`src/rtl/alu_if.sv`:
```
// alu_if: request/response bundle between the operand path and the execute-stage ALU.
interface alu_if #(
    parameter int DATA_W = 8,
    parameter int IMM_W  = 3
);
    logic              in_valid;
    logic              in_ready;
    logic              alusrc;
    logic [3:0]        alu_op;
    logic [DATA_W-1:0] read_data1;
    logic [DATA_W-1:0] read_data2;
    logic [IMM_W-1:0]  imm;
    logic              out_valid;
    logic              out_ready;
    logic [DATA_W-1:0] alu_result;
    logic [DATA_W-1:0] imm_sext;
    logic [DATA_W-1:0] opb_mux;
    logic              zero;
    logic              overflow;
    logic              illegal_op;
    modport master (
        output in_valid, alusrc, alu_op, read_data1, read_data2, imm, out_ready,
        input  in_ready, out_valid, alu_result, imm_sext, opb_mux, zero, overflow, illegal_op
    );
    modport slave (
        input  in_valid, alusrc, alu_op, read_data1, read_data2, imm, out_ready,
        output in_ready, out_valid, alu_result, imm_sext, opb_mux, zero, overflow, illegal_op
    );
endinterface

```
`src/rtl/alu_multicycle.sv`:
```
// alu_multicycle: handshaked execute-stage ALU with iterative shifts.
// Define ALU_MULT_EN to add the shift-add multiply (op 1011); otherwise 1011 is illegal.
module alu_multicycle #(
    parameter int DATA_W = 8,
    parameter int IMM_W  = 3
) (
    input  logic clk,
    input  logic rst_n,
    alu_if.slave bus
);
    localparam int SHW = $clog2(DATA_W);
    localparam int CW  = SHW + 1;
    localparam logic [3:0] OP_SLL = 4'b0111;
    localparam logic [3:0] OP_SRL = 4'b1000;
    localparam logic [3:0] OP_SRA = 4'b1001;
`ifdef ALU_MULT_EN
    localparam logic [3:0] OP_MUL = 4'b1011;
`endif

    typedef enum logic [1:0] {
        IDLE,
        SHIFT,
`ifdef ALU_MULT_EN
        MUL,
`endif
        DONE
    } state_t;

    state_t            state_q, state_d;
    logic [3:0]        op_q, op_d;
    logic [CW-1:0]     cnt_q, cnt_d;
    logic [DATA_W-1:0] w_q, w_d, res_q, res_d, imm_q, imm_d, opb_q, opb_d;
    logic              zero_q, zero_d, ovf_q, ovf_d, ill_q, ill_d;
`ifdef ALU_MULT_EN
    logic [2*DATA_W-1:0] prod_q, prod_d, mc_q, mc_d, prod_nx;
    logic [DATA_W-1:0]   mp_q, mp_d;
`endif

    logic [DATA_W-1:0] imm_x, opb, a, add, sub, sc_r, step;
    logic [SHW-1:0]    amt;
    logic              sc_ov, sc_ill, is_shift, add_ov, sub_ov;

    assign imm_x    = {{(DATA_W-IMM_W){bus.imm[IMM_W-1]}}, bus.imm};
    assign opb      = bus.alusrc ? imm_x : bus.read_data2;
    assign a        = bus.read_data1;
    assign amt      = opb[SHW-1:0];
    assign add      = a + opb;
    assign sub      = a - opb;
    assign add_ov   = (a[DATA_W-1] == opb[DATA_W-1]) && (add[DATA_W-1] != a[DATA_W-1]);
    assign sub_ov   = (a[DATA_W-1] != opb[DATA_W-1]) && (sub[DATA_W-1] != a[DATA_W-1]);
    assign is_shift = (bus.alu_op == OP_SLL) || (bus.alu_op == OP_SRL) || (bus.alu_op == OP_SRA);
    assign step     = op_q == OP_SLL ? w_q << 1 :
                      op_q == OP_SRL ? w_q >> 1 : {w_q[DATA_W-1], w_q[DATA_W-1:1]};
`ifdef ALU_MULT_EN
    assign prod_nx  = mp_q[0] ? prod_q + mc_q : prod_q;
`endif

    always_comb begin
        sc_r   = '0;
        sc_ov  = 1'b0;
        sc_ill = 1'b0;
        case (bus.alu_op)
            4'b0000, 4'b0100, 4'b0101, 4'b0110: begin
                sc_r  = add;
                sc_ov = add_ov;
            end
            4'b0001: begin
                sc_r  = sub;
                sc_ov = sub_ov;
            end
            4'b0010: sc_r = a & opb;
            4'b0011: sc_r = a | opb;
            OP_SLL, OP_SRL, OP_SRA: sc_r = a;
            4'b1010: sc_r = {{(DATA_W-1){1'b0}}, $signed(a) < $signed(opb)};
`ifdef ALU_MULT_EN
            OP_MUL: sc_r = '0;
`endif
            default: sc_ill = 1'b1;
        endcase
    end

    always_comb begin
        state_d = state_q;
        op_d    = op_q;
        cnt_d   = cnt_q;
        w_d     = w_q;
        res_d   = res_q;
        imm_d   = imm_q;
        opb_d   = opb_q;
        zero_d  = zero_q;
        ovf_d   = ovf_q;
        ill_d   = ill_q;
`ifdef ALU_MULT_EN
        prod_d  = prod_q;
        mc_d    = mc_q;
        mp_d    = mp_q;
`endif
        case (state_q)
            IDLE: if (bus.in_valid) begin
                op_d    = bus.alu_op;
                imm_d   = imm_x;
                opb_d   = opb;
                w_d     = a;
                cnt_d   = {1'b0, amt};
                state_d = (is_shift && amt != '0) ? SHIFT : DONE;
`ifdef ALU_MULT_EN
                if (bus.alu_op == OP_MUL) begin
                    prod_d  = '0;
                    mc_d    = {{DATA_W{1'b0}}, a};
                    mp_d    = opb;
                    cnt_d   = CW'(DATA_W);
                    state_d = MUL;
                end
`endif
                // Result and flags only change when the result becomes valid
                if (state_d == DONE) begin
                    res_d  = sc_r;
                    zero_d = sc_r == '0;
                    ovf_d  = sc_ov;
                    ill_d  = sc_ill;
                end
            end
            SHIFT: begin
                w_d   = step;
                cnt_d = cnt_q - CW'(1);
                if (cnt_q == CW'(1)) begin
                    state_d = DONE;
                    res_d   = step;
                    zero_d  = step == '0;
                    ovf_d   = 1'b0;
                    ill_d   = 1'b0;
                end
            end
`ifdef ALU_MULT_EN
            MUL: begin
                prod_d = prod_nx;
                mc_d   = mc_q << 1;
                mp_d   = mp_q >> 1;
                cnt_d  = cnt_q - CW'(1);
                if (cnt_q == CW'(1)) begin
                    state_d = DONE;
                    res_d   = prod_nx[DATA_W-1:0];
                    zero_d  = prod_nx[DATA_W-1:0] == '0;
                    ovf_d   = |prod_nx[2*DATA_W-1:DATA_W];
                    ill_d   = 1'b0;
                end
            end
`endif
            DONE: state_d = bus.out_ready ? IDLE : DONE;
            default: state_d = IDLE;
        endcase
    end

    always_ff @(posedge clk or negedge rst_n) begin
        if (!rst_n) begin
            state_q <= IDLE;
            op_q    <= '0;
            cnt_q   <= '0;
            w_q     <= '0;
            res_q   <= '0;
            imm_q   <= '0;
            opb_q   <= '0;
            zero_q  <= 1'b0;
            ovf_q   <= 1'b0;
            ill_q   <= 1'b0;
`ifdef ALU_MULT_EN
            prod_q  <= '0;
            mc_q    <= '0;
            mp_q    <= '0;
`endif
        end else begin
            state_q <= state_d;
            op_q    <= op_d;
            cnt_q   <= cnt_d;
            w_q     <= w_d;
            res_q   <= res_d;
            imm_q   <= imm_d;
            opb_q   <= opb_d;
            zero_q  <= zero_d;
            ovf_q   <= ovf_d;
            ill_q   <= ill_d;
`ifdef ALU_MULT_EN
            prod_q  <= prod_d;
            mc_q    <= mc_d;
            mp_q    <= mp_d;
`endif
        end
    end

    assign bus.in_ready   = state_q == IDLE;
    assign bus.out_valid  = state_q == DONE;
    assign bus.alu_result = res_q;
    assign bus.imm_sext   = imm_q;
    assign bus.opb_mux    = opb_q;
    assign bus.zero       = zero_q;
    assign bus.overflow   = ovf_q;
    assign bus.illegal_op = ill_q;
endmodule

```
`src/flat_wrapper.sv`:
```
// flat-port wrapper written by rule: the top's interface ports become plain ports
module alu_multicycle_flat 
#(
    parameter int DATA_W = 8,
    parameter int IMM_W  = 3
)
  (clk, rst_n, bus_in_valid, bus_alusrc, bus_alu_op, bus_read_data1, bus_read_data2, bus_imm, bus_out_ready, bus_in_ready, bus_out_valid, bus_alu_result, bus_imm_sext, bus_opb_mux, bus_zero, bus_overflow, bus_illegal_op);
  alu_if #(.DATA_W(DATA_W), .IMM_W(IMM_W)) bus_i ();
  input  logic clk;
  input  logic rst_n;
  input wire logic [$bits(bus_i.in_valid)-1:0] bus_in_valid;
  input wire logic [$bits(bus_i.alusrc)-1:0] bus_alusrc;
  input wire logic [$bits(bus_i.alu_op)-1:0] bus_alu_op;
  input wire logic [$bits(bus_i.read_data1)-1:0] bus_read_data1;
  input wire logic [$bits(bus_i.read_data2)-1:0] bus_read_data2;
  input wire logic [$bits(bus_i.imm)-1:0] bus_imm;
  input wire logic [$bits(bus_i.out_ready)-1:0] bus_out_ready;
  output wire logic [$bits(bus_i.in_ready)-1:0] bus_in_ready;
  output wire logic [$bits(bus_i.out_valid)-1:0] bus_out_valid;
  output wire logic [$bits(bus_i.alu_result)-1:0] bus_alu_result;
  output wire logic [$bits(bus_i.imm_sext)-1:0] bus_imm_sext;
  output wire logic [$bits(bus_i.opb_mux)-1:0] bus_opb_mux;
  output wire logic [$bits(bus_i.zero)-1:0] bus_zero;
  output wire logic [$bits(bus_i.overflow)-1:0] bus_overflow;
  output wire logic [$bits(bus_i.illegal_op)-1:0] bus_illegal_op;
  assign bus_i.in_valid = bus_in_valid;
  assign bus_i.alusrc = bus_alusrc;
  assign bus_i.alu_op = bus_alu_op;
  assign bus_i.read_data1 = bus_read_data1;
  assign bus_i.read_data2 = bus_read_data2;
  assign bus_i.imm = bus_imm;
  assign bus_i.out_ready = bus_out_ready;
  assign bus_in_ready = bus_i.in_ready;
  assign bus_out_valid = bus_i.out_valid;
  assign bus_alu_result = bus_i.alu_result;
  assign bus_imm_sext = bus_i.imm_sext;
  assign bus_opb_mux = bus_i.opb_mux;
  assign bus_zero = bus_i.zero;
  assign bus_overflow = bus_i.overflow;
  assign bus_illegal_op = bus_i.illegal_op;
  alu_multicycle #(.DATA_W(DATA_W), .IMM_W(IMM_W)) u_core (.clk(clk), .rst_n(rst_n), .bus(bus_i));
endmodule
```
`config.mk`:
```
export PLATFORM = asap7
export DESIGN_NAME = alu_multicycle_flat
export DESIGN_NICKNAME = d
export VERILOG_FILES = /design/src/rtl/alu_if.sv /design/src/rtl/alu_multicycle.sv /design/src/flat_wrapper.sv
export SDC_FILE = /design/constraint.sdc
export NUM_CORES = 1
export LEC_CHECK = 0
export BUFFER_PORTS_ARGS = -buffer_cell BUFx2_ASAP7_75t_R
export CAP_MARGIN = 20
export CORE_UTILIZATION = 50
export CORNER = WC
export DETAILED_ROUTE_END_ITERATION = 8
export GPL_TIMING_DRIVEN = 0
export HOLD_SLACK_MARGIN = 8.0
export PLACE_DENSITY = 0.76
export SYNTH_ARGS = -nofsm -noshare
export SYNTH_HDL_FRONTEND = slang
export SYNTH_SLANG_ARGS = --single-unit
```
`constraint.sdc`:
```
# times in ps, capacitances in fF
create_clock -name clk -period 1630 [get_ports clk]
set_input_delay 163 -clock clk [delete_from_list [all_inputs] [get_ports clk]]
set_output_delay 163 -clock clk [all_outputs]
set_load 10 [all_outputs]
```
==> summary.txt <==
Detailed routing
  • DRC: 0
  • M3 wire length: 503 µm
  • Post-Route WL: 1.05 mm
  • M4 WL: 116 µm
  • Routed vias: 3921
  • Starting DRT DRC Count: roughly 130
  • Vias/cell: 6.93
  • Wl on M2: about 400 µm
  • WL/cell: roughly 1.9 µm
  • Post-route ant nets: 0
  • DRT Pass-1 Iters: 4

Synthesis
  • Largest cells by area after synthesis: DFFASRHQNx1 (31%), AO21x1 (8.1%), OA21x2 (5.2%), INVx1 (4.8%), AND3x1 (4.4%)
  • Async set or reset register ratio after synthesis: 100%
  • Synth Register Bits: 40
  • Simple-gate share of the synthesized area: 20.3%
  • Sequential share of the synthesized area: 30.7%
  • Compound-Gate Fraction of Synth Area: between 20 and 30%
  • Xor and xnor area share after synthesis: under 10%
  • Largest family of logic cells by synthesized area: compound AO/OA/AOI/OAI gates
  • Synthesized area: about 49 µm²
  • Synth area leader: DFFASRHQNx1
  • Adder-cell share of the synthesized area: 3.36%
  • Post-synth top flop: DFFASRHQNx1
  • Ys Warns: 1
  • Yosys cell types: between 40 and 50
  • Synth Area per Inst: 0.125 µm²
  • Share of the synthesized area in the top cell type: a little under a third
  • Post-Synthesis Cells: between 300 and 400

Clocking
  • CTS buffer count: 5
  • Skew-Pair Late Insertion Delay: 84 ps
  • Clock root cell: BUFx2
  • Postcts setup bufs: 0
  • Htree depth: 2
  • Clk sinks: 40
  • Clk pin slew, worst setup/hold paths: 64 ps
  • CTS tree: built
  • Hold buffers post-CTS: 0
  • CTS max path bufs: 2
  • Post-CTS sizing: 0

Floorplan
  • Die area: 143 µm²
  • Die H: between 10 and 15 µm
  • Initial core utilization: about half
  • I/O pin cnt: 57
  • Die span in x: about 12 µm
  • Row count: 36
  • Core ar.: between 90 and 100 µm²

Global route
  • Number of global-route vias before repair: roughly 3700
  • Grt ovf: 0
  • GRT Overall Usage: about a tenth
  • First-pass GRT wire length: 1.72 mm
  • Largest net degree at the start of global routing: a little over 40

Worst setup path
  • Startpoint types: primary input
  • Worst-path fanout max: 10
  • Crit-path cells: BUFx2, BUFx12f, AND2x2, AO21x2, AO22x1, OA21x2, BUFx6f, FAx1, INVx1, MAJx2, MAJx2, XOR2x2, AO221x1, OR4x2, OR3x1, AOI22x1
  • CP dominant cell by count: MAJx2
  • Worst r2r src: u_core.state_q[0]$_DFFE_PN0P_
  • Crit-path slowest cell: OR4x2
  • Critical path capture point type: flip-flop
  • Worst Setup SP: bus_alusrc
  • Slowest stage delay, CP: approximately 70 ps
  • Kind of critical path: primary input to flip-flop
  • Data required, critical path: about 1700 ps
  • Worst Path Arrival: 836 ps

STA
  • Sum Neg Setup Slack: 0 ps
  • Final setup fails: 0
  • Hold Vio Cnt, Final: 0
  • RSZ-0062 raised after global routing: no
  • Slew Limit Fails: 0
  • Tcrit/Tclk final: 48.1%
  • Crit path time final: 783 ps
  • Setup ws final: between 800 and 900 ps
  • Slew margin rel.: 14.0%
  • Maximum achievable frequency: around 1300 MHz
  • Pin slew with the least headroom to its limit: roughly 280 ps
  • Worst Skew: around 9.0 ps

Pwr
  • Net Sw Power: 0.0780 mW
  • Clk pwr share: about 8.0%
  • Internal power: between 0.08 and 0.09 mW
  • Leakage: roughly 560 nW
  • Net Sw Frac: 48.4%
  • Flop pwr share: between 20% and 30%
  • Comb power frac: about 65%
  • Pwr dens: 2790 mW/mm²
  • Worst VDD drop: around 1.0 mV

Finish
  • Share of layout cells above drive strength 1: around 40%
  • Area delta synth->final: 17.0%
  • Nets: about 520
  • Most common cell after layout, fill and taps aside: BUFx2
  • Most frequent cells in the layout: BUFx2 (79), INVx1 (54), AO21x1 (46)
  • Flip-flop and latch area: 15.2 µm²
  • Fillers: ~550
  • Ant. Diodes: 0
  • Multi-input combinational cell area: about 29 µm²
  • Fin util: between 60% and 70%

Placed design
  • Buffers on Ports: 53
  • Routability cong.: 0.596
  • DP HPWL: 834 µm
  • Worst slack, placed: approximately 750 ps

Flow run
  • Max Cap Violations: 0

Status
  • Status: complete, no violations

Min path
  • Start point of the worst hold path: u_core.bus.zero$_DFFE_PN0P_
  • Worst min-delay path category: flip-flop to flip-flop
## layer usage
layer	GRT usage [%]	share of wire [%]	vias up
M7	0	0	-
M6	0	0	0
M5	2.26	2.9	0
M4	2.24	11	37
M3	18.8	48	264
M2	22.6	38	2113
M1	-	-	1507
## cells by family after synthesis
group           after synthesis
compound gates              128
simple gates                110
buf+inv                      84
flops                        40
xor+xnor                     20
fa+ha+maj                    11
other cells                   1
## state kept, by name (all words and copies together), names as in the netlist, 2 cells and up
register	flops
u_core.bus.opb_mux	8
u_core.state_q	2
u_core.w_q	8
u_core.cnt_q	4
u_core.op_q	4
u_core.bus.alu_result	8
u_core.bus.imm_sext	3
## area by class of cell
class	count	share of cell area [%]
buffer	29	4.64
clock buffer	6	0.933
clock inverter	2	0.303
inverter	55	4.19
multi-input combinational	269	50.4
sequential	40	26.2
tap	72	3.63
tie	40	3.03
timing repair buffer	53	6.68
## path summary, 6_finish.rpt
path	depth (start not counted)	slack, ps	to
worst max-delay path	16	847	u_core.bus.zero$_DFFE_PN0P_
worst min-delay path	1	82	u_core.bus.zero$_DFFE_PN0P_
worst max register to register	9	1113	u_core.bus.overflow$_DFFE_PN0P_
worst min register to register	1	82	u_core.bus.zero$_DFFE_PN0P_
max in group asynchronous	1	1441	u_core.bus.alu_result[5]$_DFFE_PN0P_
min in group asynchronous	1	125	u_core.bus.imm_sext[0]$_DFFE_PN0P_
## power groups by stage
| stage | combinational, mW | clock (mW) | sequential [mW] |
|---|---|---|---|
| floorplan | 0.0869 | 0 | 0.0444 |
| global route | 0.108 | 0.0136 | 0.0452 |
| finish | 0.104 | 0.0128 | 0.0445 |
| detailed placement | 0.104 | 0 | 0.0453 |
| CTS | 0.104 | 0.0130 | 0.0445 |
| global placement | 0.103 | 0 | 0.0451 |
## per-stage QoR
| step | std cells | instance area (µm²) | hold slack, ps | power (mW) |
|---|---|---|---|---|
| 2_1_floorplan | 433 | 51.1 | 80.3 | 0.131 |
| 3_3_place_gp | 558 | 57.1 | 83.7 | 0.148 |
| 3_5_place_dp | 558 | 57.1 | 85.9 | 0.149 |
| 4_1_cts | 566 | 57.8 | 83.9 | 0.162 |
| 5_1_grt | 566 | 57.8 | 86.1 | 0.167 |
| 6_report | 566 | 57.8 | 82.1 | 0.161 |
## synthesized netlist by cell type (all sizes together), types with 3 or more instances
cell type / count
INV: 55
AO21: 48
DFFASRHQN: 40
BUF: 29
AND3: 25
OA21: 25
AND2: 24
OR2: 16
AO221: 15
NAND2: 14
XNOR2: 14
NOR2: 12
AO22: 9
MAJ: 8
OR3: 8
AO32: 7
AOI21: 7
OA211: 6
XOR2: 6
AND4: 4
OAI21: 4
FA: 3
OR4: 3
## worst max-delay path, delay by kind of cell
| family | cells | cell delay [ps] |
|---|---|---|
| AOI/OAI and AO/OA | 5 | 215 |
| buffers and inverters | 4 | 122 |
| and+or+nand+nor | 3 | 152 |
| adders and majority gates | 3 | 141 |
| xor gates and xnor gates | 1 | 39 |
Note: power is estimated with default switching activity, not from simulation.
